<file path="src/rtl/prim_pixel_writer.sv">
// Pixel back end: clips an (x,y) stream, maps each pixel to a VRAM word/nibble-mask/data
// for 4 or 8 bpp, and queues the writes in front of the VRAM arbiter.
module prim_pixel_writer #(
  parameter int CORDW      = 12,
  parameter int FIFO_DEPTH = 4,
  parameter int ADDR_W     = 16,
  parameter int RST_CLIP_W = 320,
  parameter int RST_CLIP_H = 240,
  parameter int RST_STRIDE = 160
) (
  input  logic                    clk,
  input  logic                    reset_i,
  input  logic [15:0]             cmd_i,
  input  logic                    cmd_valid_i,
  input  logic                    pix_valid_i,
  output logic                    pix_ready_o,
  input  logic signed [CORDW-1:0] pix_x_i,
  input  logic signed [CORDW-1:0] pix_y_i,
  input  logic                    pix_last_i,
  output logic                    vram_sel_o,
  output logic                    vram_wr_o,
  output logic [3:0]              vram_mask_o,
  output logic [ADDR_W-1:0]       vram_addr_o,
  output logic [15:0]             vram_data_o,
  input  logic                    vram_ack_i,
  output logic                    busy_o,
  output logic                    done_o,
  output logic [15:0]             clip_count_o
);

  localparam int PTR_W = $clog2(FIFO_DEPTH);
  localparam int CNT_W = PTR_W + 1;

  typedef enum logic [3:0] {
    OP_CLIP_X0   = 4'd0,
    OP_CLIP_Y0   = 4'd1,
    OP_CLIP_X1   = 4'd2,
    OP_CLIP_Y1   = 4'd3,
    OP_COLOR     = 4'd4,
    OP_STRIDE    = 4'd5,
    OP_BASE_LO   = 4'd6,
    OP_BASE_HI   = 4'd7,
    OP_MODE      = 4'd8,
    OP_CLR_STATS = 4'd9
  } opcode_e;

  typedef struct packed {
    logic [ADDR_W-1:0] addr;
    logic [3:0]        mask;
    logic [15:0]       data;
  } wr_entry_t;

  // Configuration
  logic signed [CORDW-1:0] r_clip_x0, r_clip_y0, r_clip_x1, r_clip_y1;
  logic [7:0]              r_color;
  logic [11:0]             r_stride;
  logic [15:0]             r_base;
  logic                    r_mode8;

  opcode_e                 w_op;
  logic signed [CORDW-1:0] w_payload_s;

  assign w_op        = opcode_e'(cmd_i[15:12]);
  assign w_payload_s = CORDW'($signed(cmd_i[11:0]));

  // NOTE: sequential state uses non-blocking assignments so every register samples
  // pre-edge values; blocking here would make results depend on block ordering.
  always_ff @(posedge clk) begin
    if (reset_i) begin
      r_clip_x0 <= '0;
      r_clip_y0 <= '0;
      r_clip_x1 <= CORDW'(RST_CLIP_W - 1);
      r_clip_y1 <= CORDW'(RST_CLIP_H - 1);
      r_color   <= '0;
      r_stride  <= 12'(RST_STRIDE);
      r_base    <= '0;
      r_mode8   <= 1'b1;
    end else if (cmd_valid_i) begin
      case (w_op)
        OP_CLIP_X0: r_clip_x0    <= w_payload_s;
        OP_CLIP_Y0: r_clip_y0    <= w_payload_s;
        OP_CLIP_X1: r_clip_x1    <= w_payload_s;
        OP_CLIP_Y1: r_clip_y1    <= w_payload_s;
        OP_COLOR:   r_color      <= cmd_i[7:0];
        OP_STRIDE:  r_stride     <= cmd_i[11:0];
        OP_BASE_LO: r_base[7:0]  <= cmd_i[7:0];
        OP_BASE_HI: r_base[15:8] <= cmd_i[7:0];
        OP_MODE:    r_mode8      <= cmd_i[0];
        default:    ;
      endcase
    end
  end

  // Stage 0: clip test and address/mask/data mapping in the acceptance cycle
  logic                w_in;
  logic [CORDW-1:0]    w_x_u, w_y_u;
  logic [ADDR_W-1:0]   w_row, w_col;
  wr_entry_t           w_s0_entry;
  logic                w_accept;

  assign w_in  = (pix_x_i >= r_clip_x0) && (pix_x_i <= r_clip_x1) &&
                 (pix_y_i >= r_clip_y0) && (pix_y_i <= r_clip_y1);
  assign w_x_u = $unsigned(pix_x_i);
  assign w_y_u = $unsigned(pix_y_i);
  assign w_row = ADDR_W'(w_y_u) * ADDR_W'(r_stride);
  assign w_col = r_mode8 ? ADDR_W'(w_x_u >> 1) : ADDR_W'(w_x_u >> 2);

  assign w_s0_entry.addr = ADDR_W'(r_base) + w_row + w_col;
  assign w_s0_entry.mask = r_mode8 ? (w_x_u[0] ? 4'b0011 : 4'b1100) : (4'b1000 >> w_x_u[1:0]);
  assign w_s0_entry.data = r_mode8 ? {r_color, r_color} : {4{r_color[3:0]}};
  assign w_accept        = pix_valid_i && pix_ready_o;

  // Stage 1
  logic      r_s1_valid, r_s1_in;
  wr_entry_t r_s1_entry;

  always_ff @(posedge clk) begin
    if (reset_i) begin
      r_s1_valid <= 1'b0;
      r_s1_in    <= 1'b0;
      r_s1_entry <= '0;
    end else begin
      r_s1_valid <= w_accept;
      r_s1_in    <= w_in;
      r_s1_entry <= w_s0_entry;
    end
  end

  // Write-request FIFO
  wr_entry_t        r_mem [FIFO_DEPTH];
  logic [PTR_W-1:0] r_wr_ptr, r_rd_ptr;
  logic [CNT_W-1:0] r_count;
  logic             w_push, w_pop, w_nempty;
  wr_entry_t        w_head;

  assign w_nempty = (r_count != '0);
  assign w_push   = r_s1_valid && r_s1_in;
  assign w_pop    = w_nempty && vram_ack_i;
  assign w_head   = r_mem[r_rd_ptr];

  // NOTE: storage is left unreset; validity is tracked by the reset pointers and
  // count, and the outputs are gated while empty so stale words never leak out.
  always_ff @(posedge clk) begin
    if (w_push) r_mem[r_wr_ptr] <= r_s1_entry;
  end

  always_ff @(posedge clk) begin
    if (reset_i) begin
      r_wr_ptr <= '0;
      r_rd_ptr <= '0;
      r_count  <= '0;
    end else begin
      if (w_push) r_wr_ptr <= r_wr_ptr + 1'b1;
      if (w_pop)  r_rd_ptr <= r_rd_ptr + 1'b1;
      case ({w_push, w_pop})
        2'b10:   r_count <= r_count + 1'b1;
        2'b01:   r_count <= r_count - 1'b1;
        default: ;
      endcase
    end
  end

  // Stage 1 never stalls, so it must always have a free FIFO slot reserved.
  localparam logic [CNT_W:0] L_DEPTH = (CNT_W + 1)'(FIFO_DEPTH);
  logic [CNT_W:0] w_occupancy;

  assign w_occupancy = {1'b0, r_count} + {{CNT_W{1'b0}}, r_s1_valid};
  assign pix_ready_o = (w_occupancy < L_DEPTH);

  // Primitive completion and clip statistics
  logic        r_last_pending;
  logic [15:0] r_clip_count;
  logic        w_done;

  assign w_done = r_last_pending && !r_s1_valid && !w_nempty;

  always_ff @(posedge clk) begin
    if (reset_i) begin
      r_last_pending <= 1'b0;
    end else if (w_accept && pix_last_i) begin
      r_last_pending <= 1'b1;
    end else if (w_done) begin
      r_last_pending <= 1'b0;
    end
  end

  always_ff @(posedge clk) begin
    if (reset_i) begin
      r_clip_count <= '0;
    end else if (cmd_valid_i && (w_op == OP_CLR_STATS)) begin
      r_clip_count <= '0;
    end else if (r_s1_valid && !r_s1_in && (r_clip_count != 16'hFFFF)) begin
      r_clip_count <= r_clip_count + 16'd1;
    end
  end

  assign vram_sel_o   = w_nempty;
  assign vram_wr_o    = w_nempty;
  assign vram_mask_o  = w_nempty ? w_head.mask : '0;
  assign vram_addr_o  = w_nempty ? w_head.addr : '0;
  assign vram_data_o  = w_nempty ? w_head.data : '0;
  assign busy_o       = r_s1_valid || w_nempty || r_last_pending;
  assign done_o       = w_done;
  assign clip_count_o = r_clip_count;

endmodule

</file>
<file path="config.mk">
export PLATFORM = asap7
export DESIGN_NAME = prim_pixel_writer
export DESIGN_NICKNAME = d
export VERILOG_FILES = /design/src/rtl/prim_pixel_writer.sv
export SDC_FILE = /design/constraint.sdc
export NUM_CORES = 1
export LEC_CHECK = 0
export BUFFER_PORTS_ARGS = -buffer_cell BUFx4_ASAP7_75t_R
export CELL_PAD_IN_SITES_DETAIL_PLACEMENT = 0
export CELL_PAD_IN_SITES_GLOBAL_PLACEMENT = 1
export CORE_ASPECT_RATIO = 1.25
export CORE_MARGIN = 2
export CORE_UTILIZATION = 25
export CORNER = BC
export CTS_CLUSTER_SIZE = 40
export DETAILED_ROUTE_END_ITERATION = 7
export GPL_ROUTABILITY_DRIVEN = 0
export GPL_TIMING_DRIVEN = 0
export PLACE_DENSITY_LB_ADDON = 0.1
export SYNTH_ARGS = -nofsm -noshare
export SYNTH_HDL_FRONTEND = slang
export SYNTH_SLANG_ARGS = --single-unit
</file>
<file path="constraint.sdc">
# times in ps, capacitances in fF
create_clock -name clk -period 570 [get_ports clk]
set_input_delay 57 -clock clk [delete_from_list [all_inputs] [get_ports clk]]
set_output_delay 57 -clock clk [all_outputs]
set_load 5 [all_outputs]
</file>
Word level (Yosys, flattened, before mapping)
Memory sizes are Yosys's and may differ from the RTL's. A register that Yosys moved wholly into a read port is not among the register bits.
Cells that the tools add are included.
{"block": "classes", "eq_ne": 12, "muxes": 14, "addsub": 8, "shifts": 1, "reduce_logical": 31, "order_cmp": 5, "multipliers": 1}
{"operator": "two-way mux 16 bit", "n": 3}
{"operator": ">= comparator 12 bit", "n": 2}
{"operator": "<= comparator 12 bit", "n": 2}
{"operator": "AND reduction 2 bit", "n": 9}
{"operator": "adder 16 x 1 -> 16 bit (second input constant)", "n": 1}
{"operator": "adder 16 x 11 -> 16 bit", "n": 1}
{"operator": "adder 16 bit", "n": 1}
{"operator": "equality test 4 x 3 -> 1 bit (second input constant)", "n": 4}
{"operator": "multiplier 12 x 12 -> 16 bit", "n": 1}
{"operator": "inequality test 16 bit (second input constant)", "n": 1}
{"operator": "logical AND 1 bit", "n": 12}
{"operator": "two-way mux 4 bit", "n": 3}
{"operator": "two-way mux 11 bit", "n": 1}
{"operator": "equality test 4 x 2 -> 1 bit (second input constant)", "n": 2}
{"operator": "equality test 4 bit (second input constant)", "n": 2}
{"operator": "one-hot mux 3 bit (2 select lines)", "n": 1}
{"operator": "adder 2 x 1 -> 2 bit (second input constant)", "n": 2}
{"operator": "adder 3 x 1 -> 4 bit", "n": 1}
{"operator": "equality test 4 x 1 -> 1 bit (second input constant)", "n": 1}
{"operator": "logical NOT 4 bit", "n": 1}
{"operator": "< comparator 4 x 3 -> 1 bit (second input constant)", "n": 1}
{"operator": "two-way mux 1 bit", "n": 4}
{"operator": "two-way mux 2 bit", "n": 2}
{"operator": "nonzero test 2 bit", "n": 2}
{"operator": "other kinds (9)", "n": 12}
{"block": "word_totals", "n_memories": 1, "input_bits": 46, "ram_bits": 144, "ff_bits": 147}
{"memory": "r_mem", "words": 4, "word_bits": 36, "read_ports": 1, "rd_ports_with_merged_regs": 1, "write_ports": 1, "line_no": "130", "text": "wr_entry_t r_mem [FIFO_DEPTH];"}

Depth between registers and ports, before layout
Gate-level depths: netlist of run 1.
{"block": "depth", "depth_word": 5, "mapped_depth": 24, "ltp_nobuf": 23}

Worst setup path before layout of run 1
No wires, ideal clock.
{"block": "synth_path", "path_type": "reg-to-reg", "from": "reg r_stride[0]", "to": "reg r_s1_entry[35] (netlist bit)", "t_required_ps": 554.9, "n_path_buf": 1, "arrival_time_ps": 595.2, "setup_ps": 15.1, "slack_ps": -40.3, "synth_period_minus_slack_ps": 610.3, "stages_incl_launch_ff": 21, "path_cell_list": "DFFHQNx1 > INVx1 > BUFx2 > AND2x2 > FAx1 > FAx1 > INVx1 > FAx1 > FAx1 > INVx1 > FAx1 > INVx1 > FAx1 > OR2x2 > AND3x1 > OR2x2 > OR4x2 > NAND2x2 > AO211x2 > AND4x1 > OA21x2"}
{"block": "synth_via", "elab_chain_len": 3}
{"item": "from (decl)", "line_no": "56", "text": "logic [11:0] r_stride;"}
{"item": "from (signal assigned)", "line_no": "75", "text": "r_stride <= 12'(RST_STRIDE);"}
{"item": "from (signal assigned)", "line_no": "85", "text": "OP_STRIDE: r_stride <= cmd_i[11:0];"}
{"item": "multiplier 12 x 12 -> 16 bit", "line_no": "105", "text": "assign w_row = ADDR_W'(w_y_u) * ADDR_W'(r_stride);"}
{"item": "adder 16 bit", "line_no": "108", "text": "assign w_s0_entry.addr = ADDR_W'(r_base) + w_row + w_col;"}
{"item": "adder 16 x 11 -> 16 bit", "line_no": "108"}
{"item": "to (signal assigned)", "line_no": "125", "text": "r_s1_entry <= w_s0_entry;"}
{"item": "to (decl)", "line_no": "115", "text": "wr_entry_t r_s1_entry;"}
Every way passes these cells.
A chain may end at the register's enable or synchronous reset.

Worst setup path in the final report of run 1
{"block": "layout_path", "from": "reg r_stride[1]", "to": "reg r_s1_entry[35] (netlist bit)"}
The elaborated chain is that of the path after synthesis.

==> metrics.txt, run 1 <==
vias=15.6k; Worst Skew=6.41 ps; Cells after Synth=between 1.5k and 2k; post-placement cell area=~250 um2; area delta synth->final=13.0%; RR Startpoint=r_stride[1]; Overall Global Routing Usage=6.42%; unrepaired setup endpoints after global routing=true; DR vias/cell=6.84; Slew Viols, Final=0; max_cap viols=0; VDD IR-drop max=4.04 mV; fmax=about 1.7 GHz; Final Critical Period=572 ps; setup total negative slack=-2.22 ps; Yosys warnings=1; worst hold-check path type=input port to flip-flop; CP Launch Type=flip-flop; clock slew at reported path FFs=14 ps; register area share after synthesis=32.1%; worst hold start=pix_last_i; Pleak=189 nW; compound-cell area share of the yosys netlist=22.1%; slew margin rel.=~63%; M3 WL=between 3000 and 4000 um; Worst R2R Setup Slack=-2 ps; # diodes=0; status=finished, violations left; Final WS setup=-2.22 ps; Main synth FF type=DFFHQNx1; worst slew pin tran=118 ps; nature of the critical path endpoint=flip-flop; vias in the first global route=14.8k; final wirelength=approximately 6400 um; Synth Cell Area=230 um2; die width=31.1 um; register area=73.8 um2; Fill cells=roughly 4.3k; flops & latches, synth=253; DRT M2 WL=2700 um; Multi-input gate area=138 um2; drt wl/cell=around 2.8 um; CTS Root Cell=BUFx8; CTS buffer count=17; setup slack after placement=-118 ps; post-synth top area cell=DFFHQNx1; Arr. time, crit path=between 600 and 700 ps; Synth cell types=between 40 and 50; critical path class=flip-flop to flip-flop; starting density of the core=approximately a quarter; final setup fails=1; fraction of registers with async set/reset=0%; total die area=roughly 1200 um2; # rows=124; first-pass GRT wire length=9340 um; I/O pin count=between 100 and 150; largest family of logic cells by synthesized area=simple AND/OR/NAND/NOR gates; commonest non-fill, non-tap cells in the layout=DFFHQNx1 (251), NAND2x1 (221), INVx1 (206); fin area=about 260 um2; CTS sink cnt=approximately 250; Synth area leaders=DFFHQNx1 (32%), NAND2x1 (8.4%), FAx1 (8.0%); share of post-route cells with drive strength above 1=47.1%; Critical Path RT=628 ps; Core Area=906 um2; pwr dens=around 9900 nW/um2; post-synthesis xor/xnor area fraction=6.28%; clk buf depth=3; violated checks=negative setup slack; Post-DRT Antenna Nets=0; Final nets=2,098; Clock Latency Late Sink=69 ps; Tot Pwr=roughly 2.6 mW; Top Metal Used=M5; R2R Path End=r_s1_entry[35]; Final Hold Fails=0; Pre-antenna DRT Iters=4; initial DRC count=395; residual DRC count=0; CTS tree=done; post-synthesis adder-cell area fraction=9.13%; final worst-path cycle share=100%; largest net degree at the start of global routing=22; Worst Setup EP=r_s1_entry[35]; share of the synthesized area in the top cell type=32.1%; IO buf count=89; WHS=8.56 ps; M4 wire len=266 um; commonest non-fill, non-tap cell in the layout=DFFHQNx1; syn_nets=1,951; Simple-Gate Fraction of Synth Area=22.2%; worst r2r path cells=21; post-DP HPWL=4930 um; Max FO, Critical Path=5; CP startpoint=r_stride[1]; GRT overflow=0; die height=37.9 um; Mean Syn Cell Area=between 0.1 and 0.15 um2; H-tree depth=1
## how the worst min path moves through the flow
stage	end	cells past startpoint	slack, ps
CTS	r_last_pending	2	2
finish	r_last_pending	2	9
floorplan	r_mem[0][25]	1	35
global placement	r_mem[0][25]	1	37
detailed placement	r_mem[0][25]	1	37
global route	r_last_pending	2	3
## where the power goes
group	switching [mW]	internal, mW	total (mW)
clock	0.266	0.309	0.575
combinational	0.540	0.607	1.15
sequential	0.0670	0.775	0.842
total	0.873	1.69	2.56
## flip-flops by register name, summed over array words and instances (netlist names), named ones only
name,cells
clip_count_o,16
r_base,16
r_clip_x0,12
r_clip_x1,12
r_clip_y0,12
r_clip_y1,12
r_color,8
r_count,3
r_last_pending,1
r_mem,112
r_mode8,1
r_rd_ptr,2
r_s1_entry,28
r_s1_in,1
r_s1_valid,1
r_stride,12
r_wr_ptr,2
## per-layer routing
| layer | vias up | GRT usage [%] |
|---|---|---|
| M1 | 6022 | - |
| M2 | 9112 | 14.7 |
| M3 | 414 | 14.0 |
| M4 | 74 | 1.11 |
| M5 | 0 | 0.959 |
| M6 | 0 | 0 |
| M7 | - | 0 |
## cell usage after synthesis (3+ instances only)
cell	number
OAI21x1	10
AND4x1	6
OA221x2	3
AND2x2	195
OA22x2	10
FAx1	90
BUFx2	122
AO32x1	3
OA21x2	105
AOI211x1	3
INVx1	212
NAND2x1	221
OR2x2	41
OR4x1	4
MAJx2	20
AND5x1	3
AO21x1	56
AOI21x1	66
NOR2x1	34
AND3x1	37
OA222x2	3
AO22x1	8
XOR2x2	32
OA211x2	154
AOI22x1	6
XNOR2x2	58
OAI22x1	4
DFFHQNx1	253
OR3x1	31
AO221x1	3
## what timing repair did
| item | in CTS | in global routing |
|---|---|---|
| hold endpoints to repair | 1 | 0 |
| resized for setup | 21 | 9 |
| endpoints found under the setup margin | 5 | 3 |
| setup buffers | 25 | 15 |
| hold buffers | 1 | 0 |
| pin swaps | 32 | 16 |
| gates cloned | 1 | 0 |
## metrics by stage
step / util [%] / instances
after floorplan: - / 1815
after global placement: 27.4 / 2215
after detailed placement: 27.4 / 2215
after CTS: 28.5 / 2272
after global routing: 28.7 / 2284
final: 28.7 / 2284
## cell type report
type / instances / area share [%]
Clock buffer: 25 / 2.41
Multi-Input combinational cell: 1221 / 53.1
Timing Repair Buffer: 131 / 5.03
Clock inverter: 5 / 0.180
Sequential cell: 253 / 28.4
Inverter: 214 / 3.66
Buffer: 124 / 3.75
Tap cell: 311 / 3.49
## critical path, cell delays in order, from the launching register on
cell	delay [ps]
DFFHQNx1	44
INVx2	12
BUFx6f	16
AND2x4	15
FAx1	42
FAx1	36
INVx1	14
FAx1	47
FAx1	36
INVx1	15
FAx1	31
INVx1	14
FAx1	34
BUFx8	23
OA221x2	28
OA22x2	22
OA222x2	25
OR4x2	35
NAND2x2	12
AO211x2	18
AND4x1	21
OA21x2	17
## cells by family after synthesis
group,Yosys count
fa+ha+maj,110
xor+xnor,90
flops,253
compound gates,443
simple gates,578
buf+inv,341
Power figures use the tool's default switching activity.
==> run 2, diff against run 1 <==
- CAP_MARGIN: unset -> 30
- CORE_UTILIZATION: 25 -> 45
- RECOVER_POWER: unset -> 25
==> run 2 against run 1 <==
Compared with the run above: the flow still finishes with violations (negative setup slack); largest cell class unchanged; sequential share of layout area grew 0.46 points; clock power shrank 10%; sequential power down 0.5%; die area is 40% lower; setup slack worse by 9.9 ps; worst hold slack got worse by 0.69 ps; design area is 1.6% lower; combinational power is essentially flat; routed wire length fell by 19%; clock skew rose by 0.43 ps; power down 3.0%; non-clock buffer count grew 1.
==> metrics.txt, run 2 (same netlist as run 1, synthesis figures left out) <==
CP startpoint=r_stride[0]; residual DRC count=0; hold buffer count at CTS=0; clk buf depth=3; CP peak stage delay=about 59 ps; CTS Root Cell=BUFx8; # rows=93; violated checks=negative setup slack; Pleak=between 150 and 200 nW; worst r2r path cells=23; Pre-antenna DRT Iters=3; setup slack after placement=-110 ps; Final Critical Period=582 ps; vias=roughly 15k; Overall Global Routing Usage=between 8 and 9%; fmax=1.72 GHz; post-DP HPWL=between 4000 and 5000 um; GRT overflow=0; clock slew at reported path FFs=14 ps; Final nets=2,097; I/O pin count=103; max_cap viols=0; Core Area=506 um2; die width=24.2 um; RR Startpoint=r_stride[0]; initial DRC count=354; starting density of the core=45.5%; commonest non-fill, non-tap cells in the layout=DFFHQNx1 (253), NAND2x1 (221), INVx1 (207); share of post-route cells with drive strength above 1=46.9%; status=finished, violations left; slew margin rel.=around 64%; total die area=slightly above 700 um2; Slew Viols, Final=0; most used cell, CP=FAx1; Largest Register=r_mem; Arr. time, crit path=643 ps; Worst Skew=6.84 ps; VDD IR-drop max=3.92 mV; final setup fails=2; area delta synth->final=11.2%; CTS sink cnt=between 200 and 300; vias in the first global route=~15k; CP Launch Type=flip-flop; R2R Path End=r_s1_entry[35]; final worst-path cycle share=102%; H-tree depth=1; first-pass GRT wire length=7950 um; worst slew pin tran=between 100 and 150 ps; Worst path slowest cell=FAx1; Worst R2R Setup Slack=-12 ps; Worst Setup EP=r_s1_entry[35]; CP top delay family=adder cells; IO buf count=slightly below 90; Critical Path RT=roughly 630 ps; # diodes=0; final wirelength=5210 um; CTS buffer count=15; Clock Latency Late Sink=66 ps; Worst Path Buf+Inv=8; max FFs per register=~110; pwr dens=between 9000 and 10,000 nW/um2; commonest non-fill, non-tap cell in the layout=DFFHQNx1; final core occ=50.5%; Crit. path cell count=23; Post-DRT Antenna Nets=0; critical path class=flip-flop to flip-flop; die height=between 20 and 30 um; Max FO, Critical Path=5; unrepaired setup endpoints after global routing=true; drt wl/cell=2.42 um; Final Hold Fails=0; crit-path cells=INVx2, BUFx6f, BUFx6f, AND2x4, FAx1, FAx1, FAx1, INVx1, FAx1, INVx1, FAx1, INVx1, FAx1, BUFx3, OR2x6, AND3x4, OR2x2, OR4x2, NAND2x2, BUFx3, AOI211x1, OA31x2, OA21x2; largest registers=r_mem: 112 flops, r_s1_entry: 28 flops; DR vias/cell=between 7 and 8; largest net degree at the start of global routing=25; worst hold-check path type=input port to flip-flop; CTS tree=done; nature of the critical path endpoint=flip-flop; Final WS setup=-12.1 ps
## run 2: worst min path at each step
stage                         endpoint  cells past startpoint  slack (ps)         start
after floorplan           r_mem[0][25]                      1          35  r_mem[0][25]
after global placement    r_mem[0][25]                      1          36  r_mem[0][25]
after detailed placement  r_mem[0][25]                      1          37  r_mem[0][25]
after CTS                   r_s1_valid                      2           4   pix_valid_i
after global routing        r_s1_valid                      2           3   pix_valid_i
final                       r_s1_valid                      2           8   pix_valid_i
## run 2: repair_timing
item,4_1_cts,5_1_grt
pin swaps,28,16
resized for setup,18,10
gates cloned,0,0
setup endpoints to repair,5,3
setup buffers,31,9
## run 2: per-stage QoR
step | area (um2) | hold slack, ps | power [mW] | TNS (ps) | instances
3_5_place_dp | 245 | 36.9 | 1.96 | -342 | 2090
3_3_place_gp | 245 | 36.3 | 1.95 | -308 | 2090
5_1_grt | 256 | 3.37 | 2.56 | -89.7 | 2156
6_report | 256 | 7.87 | 2.49 | -19.4 | 2156
2_1_floorplan | 230 | 35.5 | 1.72 | -42.6 | 1815
4_1_cts | 254 | 3.54 | 2.49 | -43.3 | 2147
## run 2: worst reg2reg max path, stage by stage, from the launching register on
cell and delay, ps:
DFFHQNx1 43, INVx2 9, BUFx6f 15, BUFx6f 15, AND2x4 15, FAx1 45
FAx1 59, FAx1 38, INVx1 15, FAx1 33, INVx1 15, FAx1 41
INVx1 14, FAx1 34, BUFx3 18, OR2x6 20, AND3x4 19, OR2x2 18
OR4x2 34, NAND2x2 14, BUFx3 16, AOI211x1 9, OA31x2 19, OA21x2 19
## run 2: power by group
part	internal [mW]	switching [mW]
Clock	0.267	0.249
Combinational	0.606	0.525
Sequential	0.775	0.0633
Total	1.65	0.838
## run 2: cell type report
| cell class | count | area [um2] |
|---|---|---|
| buffer | 127 | 10.2 |
| clock buffer | 21 | 5.34 |
| clock inverter | 5 | 0.714 |
| fill | 2734 | 250 |
| inverter | 214 | 9.46 |
| multi-input combinational | 1221 | 138 |
| sequential | 253 | 73.8 |
| tap | 186 | 5.42 |
| timing repair buffer | 129 | 12.8 |
## run 2: per-layer routing
layer	GRT usage (%)	wire length [um]	vias to the layer above
M1	-	-	6020
M2	19.0	2000	8845
M3	19.5	2790	526
M4	1.72	318	74
M5	1.44	108	2
M6	0	0	0
M7	0	0	-
==> run 3, diff against run 2 <==
- CTS_BUF_LIST: unset -> BUFx4_ASAP7_75t_R BUFx8_ASAP7_75t_R BUFx16f_ASAP7_75t_R
==> run 3 against run 2 <==
Compared with the run above: the run still ends with negative setup slack unresolved; first-iteration DRC count is 3.7% higher; fmax is 0.26% lower; sequential cell count stayed put; die area stayed put; critical path type unchanged.
==> metrics.txt, run 3 (same netlist as run 1, synthesis figures left out) <==
status=finished, violations left; violated checks=negative setup slack; slew margin rel.=64.2%; Clock Latency Late Sink=66 ps; Overall Global Routing Usage=8.70%; Final nets=2,097; CTS tree=done; CP peak stage delay=60 ps; Max FO, Critical Path=5; H-tree depth=1; crit-path cells=INVx2, BUFx6f, BUFx6f, AND2x4, FAx1, FAx1, FAx1, INVx1, FAx1, INVx1, FAx1, INVx1, FAx1, BUFx3, OR2x6, AND3x4, OR2x2, OR4x2, NAND2x2, AO211x2, AND4x1, OA21x2; Slew Viols, Final=0; vias=about 15k; post-placement cell area=around 240 um2; Worst Hold Endpoint=r_s1_valid; I/O pin count=about 100; unrepaired setup endpoints after global routing=true; nature of the critical path endpoint=flip-flop; Worst Skew=6.79 ps; RR Startpoint=r_stride[0]; Pre-antenna DRT Iters=4; Pleak=188 nW; hold depth=2; GRT overflow=0; drt wl/cell=2.42 um; Tot Pwr=2.46 mW; DR vias/cell=7.16; max_cap viols=0; post-DP HPWL=4080 um; commonest non-fill, non-tap cell in the layout=DFFHQNx1; starting density of the core=45.5%; Post-DRT Antenna Nets=0; Core Area=506 um2; commonest non-fill, non-tap cells in the layout=DFFHQNx1 (253), NAND2x1 (221), INVx1 (207); share of post-route cells with drive strength above 1=46.9%; most used cell, CP=FAx1; worst hold start=pix_valid_i; Arr. time, crit path=637 ps; fin area=255 um2; Worst path slowest cell=FAx1; Critical Path RT=624 ps; final worst-path cycle share=102%; vias in the first global route=approximately 15k; die height=29.3 um; worst hold-check path type=input port to flip-flop; final wirelength=roughly 5200 um; critical path class=flip-flop to flip-flop; largest net degree at the start of global routing=25; final core occ=50.5%; clk buf depth=3; clock slew at reported path FFs=14 ps; largest registers=r_mem: 112 flops, r_s1_entry: 28 flops; CTS Root Cell=BUFx8; Final WS setup=-13.6 ps; fmax=1.71 GHz; Worst R2R Setup Slack=-14 ps; first-pass GRT wire length=7960 um; initial DRC count=between 300 and 400; residual DRC count=0; CP Launch Type=flip-flop; final setup fails=3; worst slew pin tran=115 ps; area delta synth->final=11.0%; # rows=93; WHS=7.73 ps; R2R Path End=r_s1_entry[35]; worst r2r path cells=22; Final Critical Period=584 ps; Largest Register=r_mem; Final Hold Fails=0; pwr dens=9640 nW/um2; total die area=709 um2; hold buffer count at CTS=0; IO buf count=a little under 90; VDD IR-drop max=3.71 mV; die width=24.2 um; # diodes=0; setup slack after placement=-110 ps; CTS buffer count=15; CTS sink cnt=253; max FFs per register=112
## run 3: timing repair
item,in CTS,in global routing
setup buffers,31,9
endpoints found under the setup margin,5,3
resized for setup,18,10
cloned,0,0
pin swaps,28,16
## run 3: power by group
| part | leakage, nW | internal, mW | switching [mW] |
|---|---|---|---|
| Combinational | 143 | 0.606 | 0.525 |
| Clock | 5.18 | 0.241 | 0.249 |
| Sequential | 39.0 | 0.775 | 0.0635 |
## run 3: layout make-up
type,instances,area [um2]
Tap cell,186,5.42
Fill cell,2745,251
Multi-Input combinational cell,1221,138
Buffer,127,10.2
Timing Repair Buffer,129,12.8
Clock buffer,18,4.75
Inverter,214,9.46
Clock inverter,8,0.889
Sequential cell,253,73.8
## run 3: stage by stage
stage / cells / TNS (ps)
after floorplan: 1815 / -42.6
after detailed placement: 2090 / -342
after CTS: 2147 / -43.3
after global placement: 2090 / -308
final: 2156 / -21.9
after global routing: 2156 / -88.4
## run 3: per-layer routing
metal / vias to the layer above / wire [um] / track usage (%)
M1: 6019 / - / -
M2: 8799 / 2010 / 19.1
M3: 544 / 2780 / 19.5
M4: 72 / 318 / 1.72
M5: 0 / 109 / 1.45
M6: 0 / 0 / 0
M7: - / 0 / 0
## run 3: critical path: cells and delay by family, from the launching register on
family	cells	cell delay, ps
fa+ha+maj	6	250
simple gates	7	137
buf+inv	7	99
flops	1	43
compound gates	2	36
## run 3: how the worst max path moves through the flow
stage                     end  slack [ps]        start  cells after the start
6_report       r_s1_entry[35]         -14  r_stride[0]                     22
5_1_grt        r_s1_entry[35]         -35  r_stride[1]                     22
4_1_cts        r_s1_entry[35]         -26  r_stride[0]                     22
3_5_place_dp   r_s1_entry[35]        -110   pix_y_i[6]                     20
3_3_place_gp   r_s1_entry[35]        -105   pix_y_i[6]                     20
2_1_floorplan  r_s1_entry[35]         -32   pix_y_i[6]                     19
